**src/rtl/mem_access_ctrl.sv**
```systemverilog
// MEM-stage data memory access controller: turns a load/store into a req/ack
// bus transaction, stalls the pipeline while it is outstanding, and times out.
module mem_access_ctrl #(
  parameter int unsigned ADDR_W  = 32,
  parameter int unsigned DATA_W  = 32,
  parameter int unsigned TIMEOUT = 255
) (
  input  logic              clk,
  input  logic              rst_n,
  input  logic              mem_rd,
  input  logic              mem_wr,
  input  logic [ADDR_W-1:0] mem_addr,
  input  logic [DATA_W-1:0] mem_wdata,
  input  logic              bus_ack,
  input  logic [DATA_W-1:0] bus_rdata,
  output logic              bus_req,
  output logic              bus_we,
  output logic [ADDR_W-1:0] bus_addr,
  output logic [DATA_W-1:0] bus_wdata,
  output logic              mem_stall,
  output logic [DATA_W-1:0] mem_rdata,
  output logic              mem_err
);

  localparam int unsigned CNT_W = 10;
  localparam logic [CNT_W-1:0] CNT_LAST = CNT_W'(TIMEOUT - 1);

  typedef enum logic [1:0] {
    IDLE = 2'd0,
    WAIT = 2'd1,
    DONE = 2'd2
  } state_t;

  state_t              state, state_nxt;
  logic [CNT_W-1:0]    cnt, cnt_nxt;
  logic                req_nxt, we_nxt, err_nxt;
  logic [ADDR_W-1:0]   addr_nxt;
  logic [DATA_W-1:0]   wdata_nxt, rdata_nxt;
  logic                access;

  assign access = mem_rd | mem_wr;

  // Stall is forced low while reset is held so the pipeline can flush freely.
  assign mem_stall = rst_n & (((state == IDLE) & access) | (state == WAIT));

  // State and registered outputs
  always_ff @(posedge clk) begin
    if (!rst_n) begin
      state     <= IDLE;
      cnt       <= '0;
      bus_req   <= 1'b0;
      bus_we    <= 1'b0;
      bus_addr  <= '0;
      bus_wdata <= '0;
      mem_rdata <= '0;
      mem_err   <= 1'b0;
    end else begin
      state     <= state_nxt;
      cnt       <= cnt_nxt;
      bus_req   <= req_nxt;
      bus_we    <= we_nxt;
      bus_addr  <= addr_nxt;
      bus_wdata <= wdata_nxt;
      mem_rdata <= rdata_nxt;
      mem_err   <= err_nxt;
    end
  end

  // Next-state and next-output logic
  always_comb begin
    state_nxt = state;
    cnt_nxt   = cnt;
    req_nxt   = bus_req;
    we_nxt    = bus_we;
    addr_nxt  = bus_addr;
    wdata_nxt = bus_wdata;
    rdata_nxt = mem_rdata;
    err_nxt   = 1'b0;

    unique case (state)
      IDLE: begin
        req_nxt = 1'b0;
        if (access) begin
          state_nxt = WAIT;
          req_nxt   = 1'b1;
          we_nxt    = mem_wr;
          addr_nxt  = mem_addr;
          wdata_nxt = mem_wdata;
          cnt_nxt   = '0;
        end
      end
      WAIT: begin
        if (bus_ack) begin
          state_nxt = DONE;
          req_nxt   = 1'b0;
          if (!bus_we) rdata_nxt = bus_rdata;
        end else if (cnt == CNT_LAST) begin
          state_nxt = DONE;
          req_nxt   = 1'b0;
          err_nxt   = 1'b1;
          if (!bus_we) rdata_nxt = '0;
        end else begin
          cnt_nxt = cnt + CNT_W'(1);
        end
      end
      DONE: begin
        state_nxt = IDLE;
        req_nxt   = 1'b0;
      end
      default: begin
        state_nxt = IDLE;
        req_nxt   = 1'b0;
      end
    endcase
  end

endmodule

```
**config.mk**
```make
export PLATFORM = ihp-sg13g2
export DESIGN_NAME = mem_access_ctrl
export DESIGN_NICKNAME = d
export VERILOG_FILES = /design/src/rtl/mem_access_ctrl.sv
export SDC_FILE = /design/constraint.sdc
export NUM_CORES = 1
export LEC_CHECK = 0
export ABC_CLOCK_PERIOD_IN_PS = 1040
export BUFFER_PORTS_ARGS = -buffer_cell sg13g2_buf_2
export CAP_MARGIN = 20
export CORE_ASPECT_RATIO = 1.5
export CORE_MARGIN = 20
export CORE_UTILIZATION = 35
export DETAILED_ROUTE_END_ITERATION = 10
export PLACE_DENSITY = 0.72
export SLEW_MARGIN = 10
export SYNTH_ARGS = -nofsm -noshare
export SYNTH_HDL_FRONTEND = slang
export SYNTH_SLANG_ARGS = --single-unit
```
**constraint.sdc**
```tcl
create_clock -name clk -period 1.04 [get_ports clk]
set_input_delay 0.052 -clock clk [delete_from_list [all_inputs] [get_ports clk]]
set_output_delay 0.052 -clock clk [all_outputs]
set_load 0.05 [all_outputs]
```
==> impl_metrics.ini, run 1 <==
[synthesis]
synth_area_mm2 = 0.00914
synth_seq_cells = 111
avgSynthCellArea_um2 = 20.6
synth.lib_cells_used.distinct = 30
yosys_warnings = 1
yosysTopAreaCell = dfrbpq_1
synth_top_area_share_pct = 59.5
ys.flop_type = dfrbpq_1
yosysMostFrequentCell = dfrbpq_1
synthTopCellsByCount = dfrbpq_1, nand2_1, and2_1
ys_seq_area_share_pct = 59.5
netlist_instances = 443
synth.area.top_cells = dfrbpq_1, mux2_1, and2_1, nand2_1, o21ai_1

[routing]
viasPerCell = 4.73
drc = 0
vias = 4047
finalWirelength_mm = 20.6
wirelength_metal2_mm = 10.9
wl_metal3_mm = 9.43
metal4_length_um = 259
dr.pass1.iters = 4
wl_per_cell_um = 24.1
first_iter_violations = 140
postRouteAntennaNets = 0

[worst_setup_path]
endpoint_kind = flip-flop
worstPathArrival_ns = 1.23
reg2reg_from = state[1]
r2r_slack_ns = -0.01
critPathMaxFanout = 8
worst_r2r_path_depth = 6
startpoint = state[1]
cp.required_ns = 1.22
critical_path_class = flip-flop to flip-flop
r2r-end = bus_addr[11]
start_kind = flip-flop

[die]
core_mm2 = 0.0254
dieArea_mm2 = 0.0409
die_w_um = 172
start_util_pct = 36.0
rows = 51
die_y_um = 238
nWellTaps = 0
ioPinCount = 201

[placement]
dp_hpwl_mm = 15.8
port_buffers = 200
place_congestion = 0.585

[sta]
fmax_mhz = 951
setup_viol = 10
fin_crit_sh_pct = 101
worstMarginPinSlew_ns = 0.222
final.setup.tns_ns = -0.0520
setup_ws_ns = -0.0116
hold_viol = 0
finClkSkew_ns = 0.00217
min_period_ns = 1.05
drv_fanout = 1
relSlewSlack_pct = 91.1
drv_slew = 0
grt_setup_unrepaired = yes

[layout]
multi_input_area_mm2 = 0.00330
syn2layout_area_growth_pct = 52.0
seqCellArea_mm2 = 0.00544
drive_gt1_share_pct = 31.1
utilization_pct = 54.8
nets = 957
antenna_cells = 0
final.fill_count = 1348

[pwr]
p_leak_nw = 834
power_density_mw_per_mm2 = 826
peakVddDrop_mv = 25.3

[hold_path]
min_path_type = input pin to flip-flop
min_to = bus_wdata[20]
whs_path_depth = 3
hp-start = mem_wdata[20]

[clock_tree]
clk_latency_ns = 0.29
cts_buffer_depth = 2
cts_tree = done
cts_buffers = 17
h-tree-depth = 4
clock_sinks = 111
clkTransAtPathRegs_ns = 0.03
cts-root-buf = buf_8

[global_routing]
grt_use_total_pct = 6.57
antenna_found_initial = 0
grt_start_max_net_pins = 17
grt_pass1_wl_mm = 29.9
overflow = 0
grt_pass1_vias = 4221

[run_status]
status = finished, violations left
violations = max-fanout violations, negative setup slack

[flow_run]
max_cap_violations = 0
[cell type report]
type,instances,area share [%]
tie cells,111,5.80
clock inverters,1,0.0392
multi-input cells,294,23.8
inverters,6,0.261
clock buffers,17,5.40
flip-flops and latches,111,39.2
repair buffers,315,25.5
[worst max path at each step]
stage                     cells past startpoint  slack [ns]            end
after floorplan                               6        0.02  mem_rdata[10]
after global placement                        6       -0.03   bus_addr[17]
after detailed placement                      6       -0.07   bus_addr[11]
after CTS                                     6       -0.02   bus_wdata[2]
after global routing                          6       -0.08         cnt[9]
final                                         6       -0.01   bus_addr[11]
[state kept, by name, summed over array words and instances, names as in the netlist]
register,flops
mem_err,1
cnt,10
bus_we,1
bus_wdata,32
state,2
bus_addr,32
mem_rdata,32
bus_req,1
[cell usage in the layout, fill, tap and decap left out, types with 5 or more instances in the layout]
cell type,count
buf_8,10
inv_1,5
dlygate4sd3_1,41
nand2_1,69
xnor2_1,6
a21oi_1,5
buf_1,44
tiehi,111
o21ai_1,34
buf_2,210
buf_16,25
nor4_2,7
dfrbpq_1,109
nor3_1,6
mux2_1,66
nor2_1,10
and2_1,67
[critical path: stages, from the launching register on]
cell,delay [ns]
dfrbpq_2,0.19
or2_1,0.12
or2_2,0.20
buf_8,0.12
buf_16,0.08
mux2_1,0.14
and2_1,0.09
[per-stage QoR]
stage / cell area (µm²) / std cells / setup WS [ns] / power [mW] / hold WS [ns]
detailed placement: 11900 / 782 / -0.0749 / 7.72 / 0.214
global route: 13900 / 855 / -0.0798 / 11.8 / 0.000718
finish: 13900 / 855 / -0.0116 / 11.5 / 0.0207
global placement: 11900 / 782 / -0.0312 / 7.71 / 0.215
floorplan: 9930 / 553 / 0.0153 / 7.26 / 0.148
CTS: 13500 / 846 / -0.0160 / 11.4 / 0.000687
[layer usage]
| metal | up-vias | track usage, % | share of wire, % |
|---|---|---|---|
| Metal2 | 1722 | 16.0 | 53 |
| Metal5 | - | 0 | 0 |
| Metal3 | 46 | 10.7 | 46 |
| Metal1 | 2279 | - | - |
| Metal4 | 0 | 0 | 1.3 |
[report_power, final]
| group | switching [mW] | internal (mW) |
|---|---|---|
| logic | 0.910 | 0.891 |
| clock network | 1.17 | 2.30 |
| registers | 0.0847 | 6.11 |
[logic make-up (layout without fill, tap and decap cells)]
group                     after synthesis  in the layout  share of synthesized area [%]
AOI/OAI and AO/OA                      45             45                           4.67
muxes                                  66             66                           13.1
xor gates and xnor gates                6              6                          0.953
and+or+nand+nor                       177            177                           16.5
buffers and inverters                  37            339                           5.18
DFF                                   111            111                           59.5
other                                   1            111                         0.0794
[repair_timing]
item | 4_1_cts | 5_1_grt
endpoints found under the setup margin | 64 | 101
setup buffers | 7 | 7
hold buffers | 39 | 2
resized for setup | 21 | 34
pin swaps | 2 | 10
hold endpoints to repair | 39 | 2
(Power assumes the default switching activity.)
==> run 2, diff against run 1 <==
Settings changed: CORE_UTILIZATION 35 to 45, PLACE_DENSITY 0.72 to 0.87.
==> impl_metrics.ini, run 2 (synthesis gave the netlist of run 1 again) <==
[worst_setup_path]
critical_path_class = flip-flop to flip-flop
start_kind = flip-flop
worstPathArrival_ns = 1.25
cp.required_ns = 1.21
critPathMaxFanout = 8
endpoint_kind = flip-flop

[sta]
setup_ws_ns = -0.0444
min_period_ns = 1.08
final.setup.tns_ns = -0.766
relSlewSlack_pct = 93.1
grt_setup_unrepaired = yes
worstMarginPinSlew_ns = 0.174
fin_crit_sh_pct = 104
finClkSkew_ns = 0.00464
setup_viol = 33
hold_viol = 0
drv_fanout = 1
drv_slew = 0
fmax_mhz = 922

[routing]
vias = 4208
finalWirelength_mm = 21.9
first_iter_violations = 164
dr.pass1.iters = 4
drc = 0
wl_per_cell_um = 26.1
viasPerCell = 5.02
postRouteAntennaNets = 0

[pwr]
peakVddDrop_mv = 13.6
p_sw_mw = 2.15
p_total_mw = 11.4
power_density_mw_per_mm2 = 843
clock_power_share_pct = 30.4
swShare_pct = 18.9
p_leak_nw = 509
combPwrFrac_pct = 15.0
internal_power_mw = 9.21
pwr-share-seq_pct = 54.6

[global_routing]
grt_pass1_vias = 4354
grt_use_total_pct = 8.66
overflow = 0
antenna_found_initial = 0
grt_pass1_wl_mm = 31.9
grt_start_max_net_pins = 17

[run_status]
violations = max-fanout violations, negative setup slack
status = finished, violations left

[flow_run]
max_cap_violations = 0

[layout]
top_regs = bus_addr: 32 flops, bus_wdata: 32 flops, mem_rdata: 32 flops
syn2layout_area_growth_pct = 47.6
drive_gt1_share_pct = 30.3
nets = 941
antenna_cells = 0
layout_commonest_cell = buf_2
final_cell_mix = buf_2, tiehi, dfrbpq_1

[placement]
place_congestion = 0.598
dp_hpwl_mm = 16.3
port_buffers = 200

[die]
dieArea_mm2 = 0.0335
rows = 45
die_w_um = 156
die_y_um = 215
ioPinCount = 201
start_util_pct = 46.2
core_mm2 = 0.0198
nWellTaps = 0

[clock_tree]
clkTransAtPathRegs_ns = 0.03
clock_sinks = 111
cts_tree = done
cts-root-buf = buf_8
cts_buffers = 17
cts_buffer_depth = 2
h-tree-depth = 4
clk_latency_ns = 0.29

[hold_path]
min_path_type = input pin to flip-flop
==> run 2: cell count changes in the layout (fill, tap and decap cells not counted), moves of 2 or more <==
cell	change
buf_2	-2
buf_1	-3
dlygate4sd3_1	-7
nor3_2	-2
nor3_1	+2
buf_8	-2
nor4_2	-3
nor4_1	+3
buf_16	-4
buf_4	+2
==> run 2: layout make-up <==
class                   count  area, µm²
fillers                   873       6280
flip-flops and latches    111       5440
multi-input cells         294       3250
repair buffers            299       3190
tie cells                 111        806
clock buffers              17        749
inverters                   6       36.3
clock inverters             1       5.44
==> run 2: power groups by stage <==
| stage | Clock [mW] | Sequential, mW | Combinational (mW) |
|---|---|---|---|
| finish | 3.46 | 6.20 | 1.70 |
| global route | 3.67 | 6.22 | 1.81 |
| CTS | 3.52 | 6.20 | 1.57 |
| detailed placement | 0 | 6.25 | 1.46 |
| global placement | 0 | 6.24 | 1.45 |
| floorplan | 0 | 6.64 | 0.613 |
==> run 2: repair_timing <==
| item | CTS | global route |
|---|---|---|
| endpoints found under the setup margin | 46 | 98 |
| setup buffers | 2 | 7 |
| gates resized for setup | 10 | 23 |
| pin swaps | 3 | 4 |
| hold endpoints to repair | 34 | 0 |
| hold buffers | 34 | 0 |
==> run 2: stage by stage <==
stage	cells	instance area, µm²	utilization (%)	hold WS, ns	worst slack (ns)
3_3_place_gp	778	11800	59.8	0.213	-0.00350
5_1_grt	839	13500	68.2	0.000893	-0.0986
3_5_place_dp	778	11800	59.8	0.215	-0.0522
4_1_cts	832	13200	66.8	0.000953	-0.0370
2_1_floorplan	553	9930	-	0.148	0.0153
6_report	839	13500	68.2	0.0217	-0.0444
==> run 2: per-layer routing <==
metal   GRT usage (%)  vias to the layer above  routed length (µm)
Metal5              0                        -                   0
Metal4         0.0410                        0                 450
Metal3           13.0                       97                9400
Metal2           22.7                     1870               12000
Metal1              -                     2241                   -
==> run 2: final timing paths <==
| path | from | end | slack [ns] | cells past startpoint |
|---|---|---|---|---|
| hold / removal | mem_wdata[17] | bus_wdata[17] | 0.02 | 3 |
| setup / recovery | cnt[4] | mem_rdata[6] | -0.04 | 5 |
| hold reg to reg | mem_rdata[25] | mem_rdata[25] | 0.29 | 2 |
| setup reg to reg | cnt[4] | mem_rdata[6] | -0.04 | 5 |
==> run 2: critical path, stage by stage, from the launching register on <==
cell,delay (ns)
dfrbpq_1,0.19
nand4_1,0.18
nor4_2,0.15
a21o_2,0.22
buf_4,0.15
o21ai_1,0.08
